--- config.mk ---
export PLATFORM = asap7
export DESIGN_NAME = mux4_rr_arbiter_flat
export DESIGN_NICKNAME = d
export VERILOG_FILES = /design/src/rtl/mux4_rr_arbiter_pkg.sv /design/src/rtl/mux4_rr_arbiter_if.sv /design/src/rtl/mux4_rr_arbiter_rr_pick4.sv /design/src/rtl/mux4_rr_arbiter.sv /design/src/flat_wrapper.sv
export SDC_FILE = /design/constraint.sdc
export NUM_CORES = 1
export LEC_CHECK = 0
export BUFFER_PORTS_ARGS = -buffer_cell BUFx4_ASAP7_75t_R
export CAP_MARGIN = 20
export CELL_PAD_IN_SITES_DETAIL_PLACEMENT = 1
export CELL_PAD_IN_SITES_GLOBAL_PLACEMENT = 1
export CORE_ASPECT_RATIO = 2
export CORE_MARGIN = 1
export CORE_UTILIZATION = 42
export CORNER = TC
export DETAILED_ROUTE_END_ITERATION = 7
export PLACE_DENSITY_LB_ADDON = 0.1
export SYNTH_ARGS = -nofsm -noshare
export SYNTH_HDL_FRONTEND = slang
export SYNTH_SLANG_ARGS = --single-unit
--- constraint.sdc ---
# times in ps, capacitances in fF
create_clock -name clk -period 370 [get_ports clk]
set_clock_uncertainty 5 [all_clocks]
set_input_delay 55.5 -clock clk [delete_from_list [all_inputs] [get_ports clk]]
set_output_delay 55.5 -clock clk [all_outputs]
set_load 0.5 [all_outputs]
--- src/rtl/mux4_rr_arbiter_pkg.sv ---
// Shared types and constants for the 4-way round-robin arbitrated mux.
package mux4_arb_pkg;

  localparam int NUM_REQ = 4;

  typedef enum logic {
    IDLE  = 1'b0,
    GRANT = 1'b1
  } arb_state_t;

  localparam logic [NUM_REQ-1:0] SEL_NONE = 4'b0000;
  localparam logic [NUM_REQ-1:0] SEL0     = 4'b0001;
  localparam logic [NUM_REQ-1:0] SEL1     = 4'b0010;
  localparam logic [NUM_REQ-1:0] SEL2     = 4'b0100;
  localparam logic [NUM_REQ-1:0] SEL3     = 4'b1000;

endpackage

--- src/rtl/mux4_rr_arbiter_if.sv ---
// Requester-side bus of the arbitrated mux: requests, data in, grant/data out.
interface mux4_rr_arbiter_if #(
  parameter int WIDTH = 8
);
  logic [3:0]       req;
  logic [WIDTH-1:0] d0;
  logic [WIDTH-1:0] d1;
  logic [WIDTH-1:0] d2;
  logic [WIDTH-1:0] d3;
  logic [3:0]       sel;
  logic [WIDTH-1:0] y;
  logic             y_vld;

  // requesters drive req/data and observe the grant and muxed data
  modport master (
    output req, d0, d1, d2, d3,
    input  sel, y, y_vld
  );

  // the arbiter consumes req/data and produces grant and muxed data
  modport slave (
    input  req, d0, d1, d2, d3,
    output sel, y, y_vld
  );
endinterface

--- src/rtl/mux4_rr_arbiter_rr_pick4.sv ---
// Rotating-priority picker: first set req bit searching ptr, ptr+1, ... mod 4.
module rr_pick4
  import mux4_arb_pkg::*;
(
  input  logic [3:0] req,
  input  logic [1:0] ptr,
  output logic [3:0] win,
  output logic [1:0] win_idx,
  output logic       any
);

  logic [1:0] w_idx;

  // walk the four positions starting at ptr, keep the first hit
  always_comb begin
    win     = SEL_NONE;
    win_idx = 2'd0;
    any     = 1'b0;
    w_idx   = 2'd0;
    for (int k = 0; k < NUM_REQ; k++) begin
      w_idx = ptr + 2'(k);
      if (!any && req[w_idx]) begin
        any     = 1'b1;
        win_idx = w_idx;
        win     = SEL0 << w_idx;
      end
    end
  end

endmodule

--- src/rtl/mux4_rr_arbiter.sv ---
// 4-input mux with round-robin arbitration and a per-grant hold limit.
module mux4_rr_arbiter
  import mux4_arb_pkg::*;
#(
  parameter int WIDTH    = 8,
  parameter int MAX_HOLD = 4
) (
  input  logic               clk,
  input  logic               rst_n,
  mux4_rr_arbiter_if.slave   bus
);

  localparam logic [3:0] HOLD_LAST = 4'(MAX_HOLD - 1);

  arb_state_t       r_state, w_state_nxt;
  logic [3:0]       r_sel, w_sel_nxt;
  logic [1:0]       r_ptr, w_ptr_nxt;
  logic [3:0]       r_hold, w_hold_nxt;
  logic [WIDTH-1:0] r_y;
  logic             r_y_vld;

  logic [3:0] w_win;
  logic [1:0] w_win_idx;
  logic       w_any;
  logic       w_owner_req;
  logic       w_others_req;

  // ptr always sits just past the last winner, so the current owner is
  // searched last and any other requester wins a hand-over first
  rr_pick4 u_pick (
    .req     (bus.req),
    .ptr     (r_ptr),
    .win     (w_win),
    .win_idx (w_win_idx),
    .any     (w_any)
  );

  assign w_owner_req  = |(bus.req & r_sel);
  assign w_others_req = |(bus.req & ~r_sel);

  // state, grant, pointer and hold counter registers
  always_ff @(posedge clk or negedge rst_n) begin
    if (!rst_n) begin
      r_state <= IDLE;
      r_sel   <= SEL_NONE;
      r_ptr   <= 2'd0;
      r_hold  <= 4'd0;
    end else begin
      r_state <= w_state_nxt;
      r_sel   <= w_sel_nxt;
      r_ptr   <= w_ptr_nxt;
      r_hold  <= w_hold_nxt;
    end
  end

  // next grant decision; only the owner's req bit matters while it holds
  always_comb begin
    w_state_nxt = r_state;
    w_sel_nxt   = r_sel;
    w_ptr_nxt   = r_ptr;
    w_hold_nxt  = r_hold;
    case (r_state)
      IDLE: begin
        if (w_any) begin
          w_state_nxt = GRANT;
          w_sel_nxt   = w_win;
          w_ptr_nxt   = w_win_idx + 2'd1;
          w_hold_nxt  = 4'd0;
        end
      end
      GRANT: begin
        if (w_owner_req) begin
          if (r_hold < HOLD_LAST) begin
            w_hold_nxt = r_hold + 4'd1;
          end else if (w_others_req) begin
            w_sel_nxt  = w_win;
            w_ptr_nxt  = w_win_idx + 2'd1;
            w_hold_nxt = 4'd0;
          end else begin
            w_hold_nxt = 4'd0;
          end
        end else if (w_any) begin
          w_sel_nxt  = w_win;
          w_ptr_nxt  = w_win_idx + 2'd1;
          w_hold_nxt = 4'd0;
        end else begin
          w_state_nxt = IDLE;
          w_sel_nxt   = SEL_NONE;
          w_hold_nxt  = 4'd0;
        end
      end
      default: begin
        w_state_nxt = IDLE;
        w_sel_nxt   = SEL_NONE;
      end
    endcase
  end

  // registered data mux driven by the previous cycle's grant
  always_ff @(posedge clk or negedge rst_n) begin
    if (!rst_n) begin
      r_y     <= '0;
      r_y_vld <= 1'b0;
    end else begin
      r_y_vld <= |r_sel;
      case (r_sel)
        SEL0:    r_y <= bus.d0;
        SEL1:    r_y <= bus.d1;
        SEL2:    r_y <= bus.d2;
        SEL3:    r_y <= bus.d3;
        default: r_y <= r_y;
      endcase
    end
  end

  assign bus.sel   = r_sel;
  assign bus.y     = r_y;
  assign bus.y_vld = r_y_vld;

endmodule

--- src/flat_wrapper.sv ---
// flat-port wrapper written by rule: the top's interface ports become plain ports
module mux4_rr_arbiter_flat import mux4_arb_pkg::*;
#(
  parameter int WIDTH    = 8,
  parameter int MAX_HOLD = 4
)
  (clk, rst_n, bus_req, bus_d0, bus_d1, bus_d2, bus_d3, bus_sel, bus_y, bus_y_vld);
  mux4_rr_arbiter_if #(.WIDTH(WIDTH)) bus_i ();
  input  logic clk;
  input  logic rst_n;
  input wire logic [$bits(bus_i.req)-1:0] bus_req;
  input wire logic [$bits(bus_i.d0)-1:0] bus_d0;
  input wire logic [$bits(bus_i.d1)-1:0] bus_d1;
  input wire logic [$bits(bus_i.d2)-1:0] bus_d2;
  input wire logic [$bits(bus_i.d3)-1:0] bus_d3;
  output wire logic [$bits(bus_i.sel)-1:0] bus_sel;
  output wire logic [$bits(bus_i.y)-1:0] bus_y;
  output wire logic [$bits(bus_i.y_vld)-1:0] bus_y_vld;
  assign bus_i.req = bus_req;
  assign bus_i.d0 = bus_d0;
  assign bus_i.d1 = bus_d1;
  assign bus_i.d2 = bus_d2;
  assign bus_i.d3 = bus_d3;
  assign bus_sel = bus_i.sel;
  assign bus_y = bus_i.y;
  assign bus_y_vld = bus_i.y_vld;
  mux4_rr_arbiter #(.WIDTH(WIDTH), .MAX_HOLD(MAX_HOLD)) u_core (.clk(clk), .rst_n(rst_n), .bus(bus_i));
endmodule
==> results.md, run 1 <==
- Post-Syn Area: 18.78 um2
- Grt M2 use: 13.69%
- Status: complete, no violations
- Vias per inst: 5.755
- Die Span Y: 11.46 um
- Yosys cell types: 30
- Area growth from synthesis to final layout: 38.51%
- CTS Buf Count: 3
- Final Hold Vio Count: 0
- Ys Warns: 1
- Vias in the first global route: 1694
- Worst slew pin tran: 84.93 ps
- Row count: 34
- # clock sinks: 18
- CP max stage delay: 93 ps
- Most used routing layer: M3
- Top cell type by total area after synthesis: DFFASRHQNx1
- Routed WL: 519 um
- Sequential area share after synthesis: 36.34%
- Max Root-Sink Buffers: 2
- NumNets Final: 240
- GR Layer Usage M4: roughly 2.5%
- 1st-iter DRT viols: 33
- XOR/XNOR share of the synthesized area: 1.786%
- Endpoint class of the critical path: flip-flop
- Register bit total from synthesis: 18
- Top cells by area, synth: DFFASRHQNx1 (36%), OA21x2 (8.7%), AO222x2 (7.5%)
- Reg2Reg Depth: 4
- Peak supply drop: 4.903 mV
- Drt wl/cell: between 1.5 and 2 um
- HP Class: input pin to async pin
- Leakage power: 18.38 nW
- Post-cts hold buffer count: 0
- Post-DP HPWL: 443.8 um
- Fraction of layout cells with a size suffix above 1: 48.76%
- Setup bufs post-CTS: 0
- Most frequent cells in the layout: BUFx4 (50), INVx1 (21), DFFASRHQNx1 (18), TIEHIx1 (18), OA21x2 (16)
- Overflow after GRT: 0
- Die width: 6.728 um
- Post-route ant nets: 0
- WP data arrival: 311 ps
- Vias: 1548
- Placeable Area: 43.13 um2
- FMAX: 3507 MHz
- Critical Path Fanout Max: 16
- Adder-cell share of the synthesized area: 0%
- Post_cts resized: 0
- First-pass GRT wire length: 808 um
- # H-tree levels: 1
- Grt M3 use: 19.67%
- Crit share post-route: 77.07%
- Post-synthesis simple-gate area fraction: 13.66%
- CP Launch Type: flip-flop
- CP Class: flip-flop to flip-flop
- Diode count: 0
- Worst Path Required: a little under 400 ps
- Fin crit period: 285.2 ps
- TritonCTS clock tree: done
- Worst-Skew Late Latency: 46 ps
- Final Setup Violations: 0
- Total GRT Usage: 8.470%
- RSZ-0062 raised after global routing: false
- Slew HR: roughly three quarters
- Final worst slack: 84.83 ps
- Top cell type's share of synthesized area: 36.34%
- Post-synthesis compound-gate area fraction: 36.57%
- Largest family of logic cells by synthesized area: compound AO/OA/AOI/OAI gates
- Post-synthesis cell count: 136
- CTS root buf: BUFx2
- Pre-CTS WS: 90.80 ps
- Worst path slowest cell: DFFASRHQNx1
- Port bufs: 50
- PwrDens: 17550 nW/um2
- Pwr Total: between 0.4 and 0.5 mW
- Most common cell after layout, fill and taps aside: BUFx4
- Crit path cell chain: XNOR2x1 > AO211x2 > OA21x2 > OA21x2
- Initial DRT Pass Iterations: 3
- Max-cap violations: 0
- Post-layout util: about three fifths
- Worst path most repeated cell: OA21x2
- Max Slew Vio Count: 0
- Routability Congestion: between 0.5 and 0.6
- Largest net degree at the start of global routing: 19
- DIE AREA: approximately 77 um2
- Mean Syn Cell Area: 0.1381 um2
- I/O pin total: 51
- Setup TNS Final: 0 ps
- CTS clk-pin slew, worst paths: 32 ps
- Initial Utilization: 43.54%
- Post-route DRC: 0
path summary, 6_finish.rpt:
check,from,end,slack (ps)
setup / recovery,u_core.bus.sel[2],u_core.bus.y[1],85
hold / removal,rst_n,u_core.r_hold[0],4
setup reg to reg,u_core.bus.sel[2],u_core.bus.y[1],85
hold reg to reg,u_core.bus.y[0],u_core.bus.y[0],65
max in group asynchronous,rst_n,u_core.r_ptr[0],339
min in group clk,bus_d0[4],u_core.bus.y[4],48
logic make-up (layout without fill, tap and decap cells):
group | Yosys count | after routing
AO/OA/AOI/OAI | 57 | 57
buffers and inverters | 31 | 79
AND/OR/NAND/NOR | 27 | 27
flip-flops | 18 | 18
XOR/XNOR | 2 | 2
other | 1 | 18
where the power goes:
group	total, mW	switching, mW	internal, mW
Sequential	0.138	0.0366	0.101
Clock	0.0361	0.0187	0.0174
Combinational	0.283	0.122	0.160
stage by stage:
stage / cells / cell area (um2) / hold slack [ps]
floorplan: 153 / 19.52 / 29.34
global placement: 265 / 25.62 / 59.64
detailed placement: 265 / 25.62 / 60.09
CTS: 269 / 26.01 / 3.928
global route: 269 / 26.01 / 3.066
finish: 269 / 26.01 / 4.090
metal layers:
metal | vias up | wire (um)
M6 | 0 | 0
M2 | 834 | 142
M1 | 600 | -
M5 | 0 | 41
M3 | 83 | 294
M4 | 31 | 41
M7 | - | 0
cell usage after synthesis:
cell type / count
INVx1: 21
DFFASRHQNx1: 18
OA21x2: 16
AO21x1: 15
NAND2x1: 9
AO222x2: 8
AND2x2: 5
AO22x1: 5
BUFx6f: 5
AND4x2: 4
INVx2: 4
AO221x1: 3
AND3x1: 2
AOI21x1: 2
NOR2x1: 2
OA211x2: 2
OAI21x1: 2
AND4x1: 1
AO211x2: 1
AOI221x1: 1
BUFx12f: 1
NOR2x2: 1
OA22x2: 1
OAI22x1: 1
OR2x2: 1
OR3x1: 1
OR4x1: 1
TIEHIx1: 1
XNOR2x1: 1
XNOR2x2: 1
flip-flops by register name, summed over array words and instances, names as in the netlist:
| register | flops |
|---|---|
| u_core.r_hold | 2 |
| u_core.bus.y_vld | 1 |
| u_core.bus.sel | 4 |
| u_core.r_ptr | 2 |
| u_core.bus.y | 8 |
| u_core.r_state | 1 |
worst max-delay path: cells and delay by family (launching register included):
family,cells,cell delay (ps)
XOR/XNOR,1,36
AO/OA/AOI/OAI,3,133
flip-flops,1,93
cell type report:
cell class	count	area, um2
inverter	25	1.152
tie	18	0.7873
fill	353	17.12
tap	68	1.983
clock buffer	4	0.3937
timing repair buffer	50	5.103
multi-input combinational	86	9.769
sequential	18	6.823
Note: power is estimated with default switching activity, not from simulation.
==> run 2: changes to the inputs <==
CORE_UTILIZATION = 39   (was 42)
clock period = 275 ps   (was 370 ps; I/O delays follow)
==> results.md, run 2 (same netlist as run 1, synthesis figures left out) <==
- WP data arrival: roughly 290 ps
- Overflow after GRT: 0
- CTS clk-pin slew, worst paths: ~33 ps
- Fillers: 370
- Total GRT Usage: 6.812%
- Most frequent cells in the layout: BUFx4 (50), INVx1 (21), DFFASRHQNx1 (18), TIEHIx1 (18), OA21x2 (16)
- Worst path most repeated cell: OA21x2
- PwrDens: roughly 24000 nW/um2
- Worst path slowest cell: DFFASRHQNx1
- Setup TNS Final: 0 ps
- Leakage power: ~19 nW
- Vias per inst: 5.594
- Reg2Reg Depth: 5
- Peak supply drop: 7.724 mV
- Final Setup Violations: 0
- Post-route DRC: 0
- Largest net degree at the start of global routing: 19
- CP Launch Type: flip-flop
- Initial Utilization: 39.75%
- CTS root buf: BUFx2
- Die width: between 6 and 7 um
- Crit share post-route: 97.01%
- R2r setup slk: 8 ps
- I/O pin total: 51
- First-pass GRT wire length: 727 um
- 1st-iter DRT viols: 18
- Pwr Total: 0.6306 mW
- Worst Path Required: between 200 and 300 ps
- Vias in the first global route: between 1500 and 2000
- Placeable Area: 47.24 um2
- Fin crit period: approximately 270 ps
- Status: complete, no violations
- TritonCTS clock tree: done
- DIE AREA: 81.57 um2
- Port bufs: 50
- Vias: roughly 1600
- Area growth from synthesis to final layout: 42.78%
- Drt wl/cell: 1.569 um
- NumNets Final: 248
- Crit path cell chain: BUFx3 > AOI21x1 > AO211x2 > OA21x2 > OA21x2
- HP Class: input pin to async pin
- Most common cell after layout, fill and taps aside: BUFx4
- Routed WL: roughly 440 um
- Max reg flops: 8
- Post-route ant nets: 0
- Max Root-Sink Buffers: 2
- FMAX: 3749 MHz
- Die Span Y: approximately 12 um
- Critical Path Fanout Max: 16
- Max Slew Vio Count: 0
- # H-tree levels: 1
- Row count: 36
- Reg2reg end: u_core.bus.y[6]
- Endpoint class of the critical path: flip-flop
- CP max stage delay: around 87 ps
- # clock sinks: 18
- Beginning of the critical path: u_core.bus.sel[1]
- Post-DP HPWL: 366.5 um
- Final Hold Vio Count: 0
- Max-cap violations: 0
- Diode count: 0
- CP Class: flip-flop to flip-flop
- Slew HR: approximately 78%
- CTS Buf Count: 3
- RSZ-0062 raised after global routing: false
- Routability Congestion: 0.5127
- Initial DRT Pass Iterations: 2
- Worst-Skew Late Latency: around 46 ps
- Critical path endpoint: u_core.bus.y[6]
- Fraction of layout cells with a size suffix above 1: a little over 50%
- Worst slew pin tran: 71.28 ps
- Worst r2r src: u_core.bus.sel[1]
==> run 2: cell count changes in the layout (fill, tap and decap cells not counted), sizes merged <==
cell,delta
BUF,+8
==> run 2: through the flow <==
step           worst slack, ps  cell area, um2  util [%]  instances  hold WS (ps)
2_1_floorplan            20.68           19.52         -        153         15.09
3_3_place_gp             16.57           26.17     55.40        274         45.29
3_5_place_dp             12.94           26.17     55.40        274         45.42
4_1_cts                  6.583           26.64     56.39        279         6.145
5_1_grt                 0.1373           26.81     56.76        281         4.548
6_report                 8.228           26.81     56.76        281         4.870
==> run 2: cell type report <==
type	instances	area [um2]	share of cell area, %
multi-input cells	86	9.769	36.43
clock buffers	4	0.3937	1.468
tie cells	18	0.7873	2.936
repair buffers	58	5.788	21.59
flip-flops and latches	18	6.823	25.45
well taps	72	2.100	7.830
inverters	25	1.152	4.296
==> run 2: power by group <==
| group | internal, mW | switching [mW] |
|---|---|---|
| registers | 0.136 | 0.0378 |
| clock network | 0.0234 | 0.0243 |
| logic | 0.234 | 0.175 |
==> run 2: metal layers <==
metal / wire length (um) / track usage [%]
M2: 147 / 13.51
M3: 217 / 13.79
M4: 46 / 3.297
M5: 29 / 2.803
M6: 0 / 0
M7: 0 / 0
==> run 2: how the worst min path moves through the flow <==
stage	from	endpoint	slack, ps	cells past startpoint
after floorplan	rst_n	u_core.bus.sel[0]	15	0
after global placement	rst_n	u_core.bus.y[1]	45	1
after detailed placement	rst_n	u_core.bus.y[1]	45	1
after CTS	rst_n	u_core.bus.y[1]	6	2
after global routing	rst_n	u_core.r_hold[1]	5	2
final	rst_n	u_core.bus.y[1]	5	2
==> run 2: worst max-delay path: cells and delay by family (launching register included) <==
kind / cells / cell delay (ps)
buffers and inverters: 1 / 31
AOI/OAI and AO/OA: 4 / 123
DFF: 1 / 87
==> run 2: what timing repair did <==
action | 4_1_cts | 5_1_grt
endpoints found under the hold margin | 18 | 0
endpoints found under the setup margin | 0 | 8
setup buffers | 0 | 2
gates resized for setup | 0 | 0
hold buffers | 1 | 0
==> run 3: changes to the inputs <==
CORE_ASPECT_RATIO = default   (was 2)
GPL_TIMING_DRIVEN = 0   (was default)
HOLD_SLACK_MARGIN = 3.0   (was default)
==> results.md, run 3 (same netlist as run 1, synthesis figures left out) <==
- Status: complete, no violations
- Worst Path Buf+Inv: 2
- Port bufs: 50
- NumNets Final: ~250
- Worst path slowest cell: DFFASRHQNx1
- CP Class: flip-flop to flip-flop
- I/O pin total: 51
- Most frequent cells in the layout: BUFx4 (50), INVx1 (21), DFFASRHQNx1 (18), TIEHIx1 (18), OA21x2 (16)
- PwrDens: 25440 nW/um2
- Worst-Skew Late Latency: about 46 ps
- Hold Slack: 3.653 ps
- 1st-iter DRT viols: 21
- Diode count: 0
- Leakage power: 20.23 nW
- Post-layout util: 57.28%
- # clock sinks: 18
- M2 WL: 163 um
- Setup TNS Final: 0 ps
- Worst slew pin tran: 58.93 ps
- CTS root buf: BUFx2
- Final worst slack: about 12 ps
- Largest net degree at the start of global routing: 19
- Fraction of layout cells with a size suffix above 1: 50.95%
- Max Root-Sink Buffers: 2
- M4 WL: 38 um
- Crit path cell chain: INVx2 > AO22x1 > OA211x2 > BUFx6f > OR4x1 > OAI21x1
- Worst Path Required: 302 ps
- HP Class: input pin to async pin
- CP top delay family: flip-flops
- Peak supply drop: around 5 mV
- Overflow after GRT: 0
- Final Hold Vio Count: 0
- Post-route DRC: 0
- Max Slew Vio Count: 0
- DIE AREA: 79.91 um2
- Post-DP HPWL: 387.8 um
- Pre-CTS WS: roughly 3.7 ps
- Initial Utilization: between 40% and 50%
- Critical Path Fanout Max: 8
- M3 wire length: 230 um
- CTS clk-pin slew, worst paths: 33 ps
- R2r setup slk: 12 ps
- TritonCTS clock tree: done
- Max reg flops: 8
- Die Span Y: 8.939 um
- Pwr Total: 0.6800 mW
- Vias: 1612
- Fin area: 26.73 um2
- Most common cell after layout, fill and taps aside: BUFx4
- CP Launch Type: flip-flop
- # H-tree levels: 1
- Reg2Reg Depth: 6
- WP data arrival: slightly below 300 ps
- CP max stage delay: 83 ps
- Placeable Area: 46.66 um2
- Layout Cells excl Fill: 260
- Initial DRT Pass Iterations: 2
- Fin crit period: 262.7 ps
- Worst r2r src: u_core.bus.sel[0]
- Max-cap violations: 0
- Crit share post-route: 95.54%
- Die width: about 8.9 um
- Placed cells: 253
- Vias in the first global route: 1735
- Post-route ant nets: 0
- Final Setup Violations: 0
- Number of cells on the critical path: 6
- First-pass GRT wire length: 780 um
- RSZ-0062 raised after global routing: false
- CTS Buf Count: 3
- Total GRT Usage: 7.734%
- Routed WL: 478 um
- Vias per inst: just over 6
- Row count: 25
- Area post-placement: ~26 um2
- Slew HR: between 80% and 90%
- FMAX: 3806 MHz
- Area growth from synthesis to final layout: 42.31%
- Drt wl/cell: 1.838 um
- Endpoint class of the critical path: flip-flop
- Routability Congestion: slightly above 0.5
- Reg2reg end: u_core.bus.sel[1]
-- run 3: cell count changes in the layout (fill, tap and decap cells not counted) --
cell	previous run	this run
BUFx3	7	2
BUFx12f	0	1
BUFx6f	0	5
-- run 3: what timing repair did --
item | in CTS | in global routing
hold buffers | 1 | 0
setup buffers | 1 | 1
resized for setup | 0 | 0
hold endpoints to repair | 18 | 0
setup endpoints to repair | 1 | 1
-- run 3: worst max-delay path by stage --
stage | startpoint | endpoint
2_1_floorplan | u_core.bus.sel[2] | u_core.bus.y[5]
3_3_place_gp | u_core.bus.sel[0] | u_core.bus.sel[1]
3_5_place_dp | u_core.bus.sel[0] | u_core.bus.sel[1]
4_1_cts | u_core.bus.sel[0] | u_core.bus.sel[1]
5_1_grt | u_core.bus.sel[0] | u_core.bus.sel[1]
6_report | u_core.bus.sel[0] | u_core.bus.sel[1]
-- run 3: area by class of cell --
class / instances / area (um2)
Timing Repair Buffer: 53 / 5.351
Fill cell: 358 / 19.93
Inverter: 25 / 1.152
Multi-Input combinational cell: 86 / 9.769
Tie cell: 18 / 0.7873
Tap cell: 50 / 1.458
Clock buffer: 4 / 0.3937
Sequential cell: 18 / 6.823
Buffer: 6 / 0.9914
-- run 3: routing by layer --
metal / vias up / share of wire [%] / global-route usage (%)
M3: 82 / 48 / 15.42
M7: - / 0 / 0
M5: 0 / 9.6 / 4.505
M2: 870 / 34 / 15.31
M1: 618 / - / -
M6: 0 / 0 / 0
M4: 42 / 7.9 / 2.728
-- run 3: power by group --
group | total, mW | leakage [nW] | internal (mW) | switching [mW]
Combinational | 0.464 | 16.5 | 0.271 | 0.192
Clock | 0.0486 | 0.443 | 0.0234 | 0.0252
Sequential | 0.168 | 3.27 | 0.136 | 0.0315
